--- config.mk ---
export PLATFORM = ihp-sg13g2
export DESIGN_NAME = qdi1of2_to_bin_rx
export DESIGN_NICKNAME = d
export VERILOG_FILES = /design/src/rtl/qdi_pkg.sv /design/src/rtl/qdi1of2_to_bin_rx_fifo.sv /design/src/rtl/qdi1of2_to_bin_rx.sv
export SDC_FILE = /design/constraint.sdc
export NUM_CORES = 1
export LEC_CHECK = 0
export BUFFER_PORTS_ARGS = -buffer_cell sg13g2_buf_1
export CORE_MARGIN = 20
export CORE_UTILIZATION = 45
export DETAILED_ROUTE_END_ITERATION = 10
export PLACE_DENSITY = 0.66
export RECOVER_POWER = 50
export SETUP_SLACK_MARGIN = 0.3
export SLEW_MARGIN = 0
export SYNTH_ARGS = -nofsm -noshare
export SYNTH_HDL_FRONTEND = slang
export SYNTH_SLANG_ARGS = --single-unit
--- constraint.sdc ---
create_clock -name CLK -period 1.25 [get_ports CLK]
set_input_delay 0.0625 -clock CLK [delete_from_list [all_inputs] [get_ports CLK]]
set_output_delay 0.0625 -clock CLK [all_outputs]
set_load 0.1 [all_outputs]
--- src/rtl/qdi_pkg.sv ---
// Shared e1of2 rail encodings and receiver state type for the dual-rail channel.
package qdi_pkg;

  localparam logic [1:0] E1OF2_NEUTRAL = 2'b00;
  localparam logic [1:0] E1OF2_D0      = 2'b01;
  localparam logic [1:0] E1OF2_D1      = 2'b10;
  localparam logic [1:0] E1OF2_ILLEGAL = 2'b11;

  typedef enum logic [1:0] {
    WAIT_DATA,
    WAIT_NEUTRAL,
    STALL
  } rx_state_t;

endpackage

--- src/rtl/qdi1of2_to_bin_rx_fifo.sv ---
// Single-bit circular FIFO; pointers wrap naturally since DEPTH is a power of two.
module bit_fifo
  import qdi_pkg::*;
#(
  parameter int unsigned DEPTH = 4
) (
  input  logic                     CLK,
  input  logic                     RESET,
  input  logic                     push,
  input  logic                     din,
  input  logic                     pop,
  output logic                     dout,
  output logic [$clog2(DEPTH):0]   count,
  output logic                     full,
  output logic                     empty
);

  localparam int unsigned AW = $clog2(DEPTH);
  localparam int unsigned CW = AW + 1;

  logic [DEPTH-1:0] r_mem;
  logic [AW-1:0]    r_wr;
  logic [AW-1:0]    r_rd;
  logic [CW-1:0]    r_count;
  logic             w_pop;

  assign empty = (r_count == '0);
  assign full  = (r_count == CW'(DEPTH));
  assign w_pop = pop && !empty;
  assign dout  = r_mem[r_rd];
  assign count = r_count;

  always_ff @(posedge CLK or posedge RESET) begin
    if (RESET) begin
      r_mem   <= '0;
      r_wr    <= '0;
      r_rd    <= '0;
      r_count <= '0;
    end else begin
      if (push) begin
        r_mem[r_wr] <= din;
        r_wr        <= r_wr + 1'b1;
      end
      if (w_pop) begin
        r_rd <= r_rd + 1'b1;
      end
      r_count <= r_count + CW'(push) - CW'(w_pop);
    end
  end

endmodule

--- src/rtl/qdi1of2_to_bin_rx.sv ---
// Receives e1of2 dual-rail tokens from a QDI circuit and presents them as a
// clocked valid/ready bit stream; Le provides backpressure into the circuit.
module qdi1of2_to_bin_rx
  import qdi_pkg::*;
#(
  parameter int unsigned DEPTH       = 4,
  parameter int unsigned SYNC_STAGES = 2
) (
  input  logic                   CLK,
  input  logic                   RESET,
  input  logic [1:0]             L,
  output logic                   Le,
  output logic                   dout,
  output logic                   dvalid,
  input  logic                   dready,
  output logic [$clog2(DEPTH):0] count,
  output logic                   err
);

  localparam int unsigned CW = $clog2(DEPTH) + 1;

  logic [1:0]    r_sync [SYNC_STAGES];
  rx_state_t     r_state;
  rx_state_t     w_state_next;
  logic          r_le;
  logic          r_push;
  logic          r_din;
  logic [1:0]    r_cap;
  logic          r_err;

  logic [1:0]    w_ls;
  logic          w_valid;
  logic          w_push;
  logic          w_err_set;
  logic          w_le_next;
  logic          w_pop;
  logic          w_space;
  logic          w_full;
  logic          w_empty;
  logic [CW-1:0] w_count;
  logic [CW-1:0] w_count_next;

  always_ff @(posedge CLK or posedge RESET) begin
    if (RESET) begin
      for (int unsigned i = 0; i < SYNC_STAGES; i++) r_sync[i] <= E1OF2_NEUTRAL;
    end else begin
      r_sync[0] <= L;
      for (int unsigned i = 1; i < SYNC_STAGES; i++) r_sync[i] <= r_sync[i-1];
    end
  end

  assign w_ls    = r_sync[SYNC_STAGES-1];
  assign w_valid = (w_ls == E1OF2_D0) || (w_ls == E1OF2_D1);

  // Push is registered one stage ahead of the FIFO, so the space check must
  // count a push still in flight as well as a pop landing this cycle.
  assign w_pop        = dready && !w_empty;
  assign w_count_next = w_count + CW'(r_push) - CW'(w_pop);
  assign w_space      = (w_count_next < CW'(DEPTH));

  always_ff @(posedge CLK or posedge RESET) begin
    if (RESET) begin
      r_state <= WAIT_DATA;
      r_le    <= 1'b1;
      r_push  <= 1'b0;
      r_din   <= 1'b0;
      r_cap   <= E1OF2_NEUTRAL;
      r_err   <= 1'b0;
    end else begin
      r_state <= w_state_next;
      r_le    <= w_le_next;
      r_push  <= w_push;
      if (w_push) begin
        r_din <= w_ls[1];
        r_cap <= w_ls;
      end
      if (w_err_set) r_err <= 1'b1;
    end
  end

  always_comb begin
    w_state_next = r_state;
    case (r_state)
      WAIT_DATA:    if (w_valid) w_state_next = WAIT_NEUTRAL;
      WAIT_NEUTRAL: if (w_ls == E1OF2_NEUTRAL) w_state_next = w_space ? WAIT_DATA : STALL;
      STALL:        if (w_space) w_state_next = WAIT_DATA;
      default:      w_state_next = WAIT_DATA;
    endcase
  end

  always_comb begin
    w_push    = (r_state == WAIT_DATA) && w_valid;
    w_err_set = (w_ls == E1OF2_ILLEGAL) ||
                ((r_state == WAIT_NEUTRAL) && w_valid && (w_ls != r_cap));
    w_le_next = (w_state_next == WAIT_DATA);
  end

  bit_fifo #(
    .DEPTH (DEPTH)
  ) u_fifo (
    .CLK   (CLK),
    .RESET (RESET),
    .push  (r_push),
    .din   (r_din),
    .pop   (w_pop),
    .dout  (dout),
    .count (w_count),
    .full  (w_full),
    .empty (w_empty)
  );

  a_no_overflow: assert property (@(posedge CLK) disable iff (RESET)
    !(r_push && w_full && !w_pop));

  assign Le     = r_le;
  assign dvalid = !w_empty;
  assign count  = w_count;
  assign err    = r_err;

endmodule
== Word-level counts from Yosys, hierarchy flattened ==
Cells that the tools add are included.
Cells by class
  add/sub/neg operators: 5
  reductions and logical operators: 13
  equality and inequality tests: 6
  muxes and demuxes: 10
  order comparisons: 4
Operator list (number)
  $mux 2: 4
  $eq 2x2->1 const B: 3
  $logic_and 1x1->1: 6
  $logic_not 2->1: 3
  $lt 2x3->1 const B: 2
  $pmux 2 s3: 1
  $sub 3x1->3: 2
  $add 2x1->2 const B: 2
  $bwmux 4: 1
  $eq 2x1->1 const B: 2
  $add 3x1->3: 1
  $logic_not 3->1: 1
  $lt 3x3->1 const B: 1
  $bmux 1 s2: 1
  $demux 1 s2: 1
  $ge 2x1->1 const B: 1
  $logic_or 1x1->1: 2
  $mux 1: 2
  $ne 2x2->1: 1
  $logic_not 1->1: 1
Storage, ports and cells
  bits of input ports: 5
  output and inout port bits: 7
  logic and storage cells: 50
  register bits after elaboration: 23

== Logic depth before layout (Yosys ltp) ==
Gate-level depths: netlist of run 1.
  word-level depth: 9
  gate-level depth with buffers: 5
  mapped depth without buffers: 5

== Cells and area by module ==
Synthesis of run 1 repeated with hierarchy kept, for this count alone.
Unflattened totals
  cell total of the unflattened synthesis: 92
  area, all modules: 1856.1 µm²
Modules (own cells, without submodules)
  bit_fifo: area each 1012.4 µm², sequential area each 538.9 µm², instances 1, cells each 50
  qdi1of2_to_bin_rx: area each 843.7 µm², sequential area each 538.9 µm², instances 1, cells each 42

== Worst setup path before layout of run 1 ==
Ideal clock, no wire load.
  path kind: reg2reg
  start: reg u_fifo.r_count[2], in the netlist u_fifo.count[2]
  end: reg u_fifo.r_count[0], in the netlist u_fifo.count[0]
  period minus slack after synthesis: 1378 ps
  path buffers: 0
  setup time: 125 ps
  data required time: 1125 ps
  path slack: -128 ps
  arrival time: 1254 ps
  cell stages (with the launch flop): 5
  cells stage by stage: dfrbpq_1 -> nor3_1 -> inv_1 -> nand2_1 -> xnor2_1
On the way
  word-level cells in the longest chain between the ends: 5
RTL lines
  from (decl): RTL line qdi1of2_to_bin_rx_fifo.sv:24  | logic [CW-1:0] r_count;
  from (signal assigned): RTL line qdi1of2_to_bin_rx_fifo.sv:47  | r_count <= r_count + CW'(push) - CW'(w_pop);
  $logic_not 3->1 (*): RTL line qdi1of2_to_bin_rx_fifo.sv:27  | assign empty = (r_count == '0);
  $logic_not 1->1 (*)
  via dvalid: RTL line qdi1of2_to_bin_rx.sv:14  | output logic dvalid,
  $logic_and 1x1->1: RTL line qdi1of2_to_bin_rx.sv:57  | assign w_pop = dready && !w_empty;
  $logic_and 1x1->1 (*): RTL line qdi1of2_to_bin_rx_fifo.sv:29  | assign w_pop = pop && !empty;
  $sub 3x1->3 (*): RTL line qdi1of2_to_bin_rx_fifo.sv:47
The timed path passes the listed nets; every way through them passes the cells marked *.
A chain may end at the register's enable or synchronous reset.

== Worst setup path after layout of run 1 ==
  start: reg u_fifo.r_count[1], in the netlist u_fifo.count[1]
  end: out dvalid
On the way
  word-level cells in the longest chain between the ends: 2
RTL lines
  $logic_not 3->1: RTL line qdi1of2_to_bin_rx_fifo.sv:27
  $logic_not 1->1: RTL line qdi1of2_to_bin_rx.sv:116  | assign dvalid = !w_empty;
  to (decl): RTL line qdi1of2_to_bin_rx.sv:14
Every way passes these cells.

==> impl_metrics.py, run 1 <==
metrics = {
    "layout": {
        "final_area_mm2": 0.001994,
        "final_nets": 115,
        "syn_to_final_growth_pct": 11.91,
        "final_core_util_pct": 56.36,
        "diodes": 0,
        "drive_gt1_share_pct": 16.22,
        "fin_cells": 111,
    },
    "die": {
        "io_pins": 12,
        "initial_core_util_pct": 50.36,
        "die_x_um": 102.9,
        "die_h_um": 102.9,
        "core-area_mm2": 0.003538,
        "tapCellCount": 0,
        "fp-row-count": 15,
        "dieArea_mm2": 0.01059,
    },
    "drt": {
        "wl_per_cell_um": 21.92,
        "dr.pass1.iters": 3,
        "final_antenna_net_count": 0,
        "wirelength_um": 2433,
        "drt-initial-drc-count": 67,
        "vias": 654,
        "via_per_inst": 5.892,
        "drc": 0,
    },
    "placement": {
        "placed_area_mm2": 0.001885,
        "dpl.hpwl_um": 1841,
        "gp_congestion": 0.4855,
        "dp.cells": 101,
        "portBuffers": 11,
    },
    "sta": {
        "rsz0062_at_grt": "yes",
        "drv_fanout": 0,
        "fmax_mhz": 1091,
        "tightest_slew_ps": 421.9,
        "whs_ps": 127.9,
        "fin_setup_tns_ps": 0,
        "period_share_pct": 73.32,
        "max_slew_margin_pct": 83.18,
        "hold_viol_final": 0,
        "slew_violations": 0,
        "min_period_ps": 916.5,
        "setup_viol_count_final": 0,
        "skew_ps": 11.08,
    },
    "global_routing": {
        "grt_overflow": 0,
        "antenna_found_initial": 0,
        "grt_usage_pct": 3.724,
        "grt_start_max_net_pins": 9,
        "grt_pass1_wl_um": 4284,
        "grt_pass1_vias": 712,
    },
    "synthesis": {
        "synth_nets": 93,
        "avgSynthCellArea_um2": 20.25,
        "synth_area_leaders": "dfrbpq_1 60%, mux2_1 5.1%, xnor2_1 4.9%, nor3_1 3.1%, nand3_1 2.5%",
        "syn_area_mm2": 0.001782,
        "syn_inst": 88,
        "yosysMostFrequentCell": "dfrbpq_1",
        "ys.flop_type": "dfrbpq_1",
        "synthTopCellsByCount": "22 x dfrbpq_1, 8 x inv_1, 6 x nor2_1, 6 x nor3_1, 6 x xnor2_1",
        "yosysTopAreaCell": "dfrbpq_1",
        "synth_top_cell_area_share_pct": 60.49,
        "yosysSeqAreaShare_pct": 60.49,
        "synth_cell_types": 24,
        "ys_seq_elements": 22,
        "yosys_warnings": 1,
    },
    "power": {
        "ir_worst_vdd_v": 0.005201,
        "switchingPower_mw": 0.6908,
        "power_density_mw_per_mm2": 1116,
        "p_leak_nw": 106.4,
        "swShare_pct": 31.04,
        "pwr-share-comb_pct": 29.6,
        "clkPwrFrac_pct": 10.8,
        "internal_power_mw": 1.534,
        "seq_power_share_pct": 59.6,
    },
    "cts": {
        "ctsLongestPathBuffers": 2,
        "cts_max_level": 2,
        "cts_tree": "done",
        "clkLatencyLatePin_ps": 200,
        "cts_sinks": 22,
        "cts-root-buf": "buf_2",
        "cts.clk_slew.worst_paths_ps": 70,
        "numCtsBuffers": 5,
    },
    "worst_setup_path": {
        "cp-end-kind": "output port",
        "timing_worst_setup_path_type": "flip-flop to output port",
        "crit_required_ps": 1190,
        "crit_fanout": 7,
        "startpoint_type": "flip-flop",
        "crit_arrival_ps": 850,
    },
    "job": {
        "maxCapViolCount": 0,
    },
    "outcome": {
        "status": "complete, no violations",
    },
    "worst_hold_path": {
        "hp-class": "primary input to flip-flop",
    },
}
[what timing repair did]
item,in CTS,in global routing
setup endpoints to repair,2,3
endpoints found under the hold margin,2,0
gates resized for setup,2,3
hold buffers,2,0
setup buffers,0,0
cloned,0,0
[registers in the layout, indices dropped and copies added, names as in the netlist]
| signal | cells |
|---|---|
| u_fifo.r_mem | 4 |
| u_fifo.count | 3 |
| r_state | 2 |
| r_sync | 2 |
| u_fifo.r_rd | 2 |
| u_fifo.r_wr | 2 |
| w_ls | 2 |
| Le | 1 |
| err | 1 |
| r_cap | 1 |
| r_din | 1 |
| r_push | 1 |
[path summary, 6_finish.rpt]
path	startpoint	end	slack (ps)	depth (start not counted)
setup / recovery	u_fifo.count[1]	dvalid	330	3
hold / removal	dready	u_fifo.r_rd[0]	130	3
setup reg to reg	u_fifo.count[0]	Le	350	5
hold reg to reg	r_sync[2]	w_ls[0]	200	0
max in group asynchronous	RESET	u_fifo.r_mem[2]	710	3
min in group asynchronous	RESET	u_fifo.count[0]	230	2
[critical path, stage by stage (launching register included)]
cell      delay [ps]
dfrbpq_2         230
nor3_1           180
inv_4             60
buf_2            200
[logic make-up after synthesis]
group	synth area share, %
AOI/OAI and AO/OA	5.193
muxes	7.230
DFF	60.49
and+or+nand+nor	17.21
xor gates and xnor gates	6.517
buffers and inverters	3.360
[through the flow]
stage,total power [mW],worst slack (ps)
after CTS,2.224,289.0
after global routing,2.323,251.1
final,2.225,333.5
after floorplan,1.855,233.8
after detailed placement,1.973,338.2
after global placement,1.959,378.9
[power groups by stage]
stage | Combinational (mW) | Sequential (mW) | Clock [mW]
6_report | 0.658 | 1.33 | 0.240
5_1_grt | 0.703 | 1.35 | 0.269
4_1_cts | 0.653 | 1.33 | 0.245
3_5_place_dp | 0.631 | 1.34 | 0
3_3_place_gp | 0.624 | 1.34 | 0
2_1_floorplan | 0.438 | 1.42 | 0
[layout make-up]
type	count	area (um2)
Inverter	9	56.25
Sequential cell	22	1085
Clock buffer	6	52.62
Timing Repair Buffer	16	145.2
Multi-Input combinational cell	56	644.1
Clock inverter	2	10.89
Fill cell	190	1544
[per-layer routing]
layer   share of wire (%)  vias to the layer above  GRT usage, %  wire, um
Metal1                  -                      359             -         -
Metal2                 56                      287         9.409      1363
Metal3                 43                        8         5.924      1045
Metal4               0.99                        0             0        24
Metal5                  0                        -             0         0
[layout by cell type (no fill, tap or decap), drive strengths merged]
| cell | n |
|---|---|
| nor2 | 6 |
| nand2 | 7 |
| a21o | 1 |
| nor3 | 6 |
| nand2b | 3 |
| xnor2 | 6 |
| a221oi | 3 |
| nor4 | 1 |
| dlygate4sd3 | 2 |
| a21oi | 3 |
| dfrbpq | 22 |
| mux4 | 1 |
| nor2b | 1 |
| mux2 | 5 |
| nand3b | 1 |
| or3 | 1 |
| o21ai | 1 |
| and2 | 1 |
| or2 | 2 |
| inv | 11 |
| xor2 | 2 |
| buf | 20 |
| nand3 | 5 |
No activity file was read; power rests on OpenSTA's default activity.
==> inputs of run 2 (changes only) <==
--- a/config.mk
+++ b/config.mk
@@ -9,7 +9,7 @@
 export CORE_MARGIN = 20
 export CORE_UTILIZATION = 45
 export DETAILED_ROUTE_END_ITERATION = 10
-export PLACE_DENSITY = 0.66
+export PLACE_DENSITY = 0.69
 export RECOVER_POWER = 50
 export SETUP_SLACK_MARGIN = 0.3
 export SLEW_MARGIN = 0
==> constraint.sdc (replaced) <==
create_clock -name CLK -period 0.8 [get_ports CLK]
set_input_delay 0.04 -clock CLK [delete_from_list [all_inputs] [get_ports CLK]]
set_output_delay 0.04 -clock CLK [all_outputs]
set_load 0.1 [all_outputs]
==> run 2 against run 1 <==
Global-route usage up 0.90 points. Cell area rose by 33%. Critical endpoint is now Le. First-iteration DRC count up 19%. Cell count is 27% higher. Core utilization is 19 points higher. The run now ends with setup timing unresolved. Register-to-register slack worse by 500 ps.
==> impl_metrics.py, run 2 (synthesized netlist as in run 1, its figures left out) <==
metrics = {
    "outcome": {
        "status": "finished, violations left",
        "violations": "setup timing",
    },
    "worst_setup_path": {
        "startpoint_type": "flip-flop",
        "crit_buf_inv": 0,
        "crit_chain": "nor2b_2 > nand2_2 > xnor2_1 > a221oi_1 > a221oi_1",
        "cp-end-kind": "flip-flop",
        "crit_fanout": 4,
        "timing_worst_setup_path_type": "flip-flop to flip-flop",
        "crit_arrival_ps": 1010,
        "critPathMaxStageDelay_ps": 210,
        "crit_top_cell": "a221oi_1",
        "slowest_stage": "dfrbpq_2",
        "crit_required_ps": 870,
        "cp_top_family": "compound AO/OA/AOI/OAI gates",
    },
    "sta": {
        "max_slew_margin_pct": 89.55,
        "whs_ps": 156.0,
        "drv_fanout": 0,
        "slew_violations": 0,
        "setup_viol_count_final": 7,
        "setup_slack_ps": -145.2,
        "min_period_ps": 945.2,
        "period_share_pct": 118.2,
        "skew_ps": 4.656,
        "fmax_mhz": 1058,
        "hold_viol_final": 0,
        "tightest_slew_ps": 262.0,
        "fin_setup_tns_ps": -317.5,
        "rsz0062_at_grt": "yes",
    },
    "placement": {
        "dp.cells": 110,
        "portBuffers": 11,
        "gp_congestion": 0.4751,
        "dpl.hpwl_um": 1895,
        "placed_area_mm2": 0.002058,
    },
    "drt": {
        "drt-initial-drc-count": 80,
        "drc": 0,
        "final_antenna_net_count": 0,
        "via_per_inst": 5.844,
        "dr.pass1.iters": 4,
        "wirelength_um": 3502,
        "wl_per_cell_um": 24.84,
        "vias": 824,
    },
    "layout": {
        "layout_commonest_cell": "buf_1",
        "largest_reg_flops": 4,
        "final_nets": 145,
        "fill_cells": 134,
        "diodes": 0,
        "final_area_mm2": 0.002653,
        "syn_to_final_growth_pct": 48.88,
        "largest_register": "u_fifo.r_mem",
        "final_core_util_pct": 74.97,
        "fin_cells": 141,
        "mostFrequentLayoutCells": "24 x buf_1, 13 x dfrbpq_1, 12 x buf_2",
        "drive_gt1_share_pct": 40.43,
    },
    "cts": {
        "clkLatencyLatePin_ps": 200,
        "ctsLongestPathBuffers": 2,
        "cts.clk_slew.worst_paths_ps": 60,
        "numCtsBuffers": 5,
        "cts-root-buf": "buf_2",
        "cts_max_level": 2,
        "cts_tree": "done",
        "cts_sinks": 22,
    },
    "global_routing": {
        "grt_pass1_wl_um": 5140,
        "grt_usage_pct": 4.623,
        "grt_pass1_vias": 843,
        "grt_start_max_net_pins": 9,
        "antenna_found_initial": 0,
        "grt_overflow": 0,
    },
    "die": {
        "tapCellCount": 0,
        "fp-row-count": 15,
        "initial_core_util_pct": 50.36,
        "dieArea_mm2": 0.01059,
        "io_pins": 12,
        "die_x_um": 102.9,
        "die_h_um": 102.9,
        "core-area_mm2": 0.003538,
    },
    "power": {
        "ir_worst_vdd_v": 0.01278,
        "power_density_mw_per_mm2": 1588,
        "p_leak_nw": 85.04,
    },
    "worst_hold_path": {
        "hp-class": "primary input to flip-flop",
    },
    "job": {
        "maxCapViolCount": 0,
    },
}
[run 2: path summary, 6_finish.rpt]
kind	from	end	slack [ps]	depth (start not counted)
worst min-delay path	dready	u_fifo.r_rd[0]	160	4
max in group asynchronous	RESET	u_fifo.r_mem[1]	290	3
worst max-delay path	u_fifo.count[0]	Le	-150	5
worst max register to register	u_fifo.count[0]	Le	-150	5
min in group asynchronous	RESET	u_fifo.count[2]	170	2
worst min register to register	r_sync[2]	w_ls[0]	200	0
[run 2: through the flow]
step	power, mW	setup slack [ps]
global placement	3.275	2.653
CTS	4.118	-29.14
global route	4.369	-245.5
detailed placement	3.290	-39.68
finish	4.213	-145.2
floorplan	2.931	-215.6
[run 2: routing by layer]
layer	track usage [%]	up-vias	share of wire [%]	routed length, um
Metal5	0	-	0	0
Metal4	0	0	4.7	165
Metal3	6.708	32	38	1342
Metal2	12.55	367	57	1994
Metal1	-	425	-	-
[run 2: worst register-to-register path, stage delays in order, from the launching register on]
cell and delay, ps:
dfrbpq_2 210, nor2b_2 120, nand2_2 80, xnor2_1 120, a221oi_1 200, a221oi_1 80
[run 2: power by group]
group          total (mW)  internal [mW]  switching (mW)
logic                1.77          0.921           0.851
clock network       0.375          0.146           0.229
registers            2.07           1.89           0.181
[run 2: cell type report]
class | count | area [um2] | area share (%)
Clock buffer | 6 | 52.62 | 1.984
Clock inverter | 2 | 10.89 | 0.4104
Inverter | 9 | 67.13 | 2.531
Multi-Input combinational cell | 56 | 704.0 | 26.54
Sequential cell | 22 | 1094 | 41.24
Timing Repair Buffer | 46 | 723.9 | 27.29
[run 2: what timing repair did]
item / CTS / global route
endpoints found under the setup margin: 25 / 25
resized for setup: 32 / 13
hold endpoints to repair: 2 / 0
setup buffers: 15 / 6
hold buffers: 2 / 0
pin swaps: 13 / 9
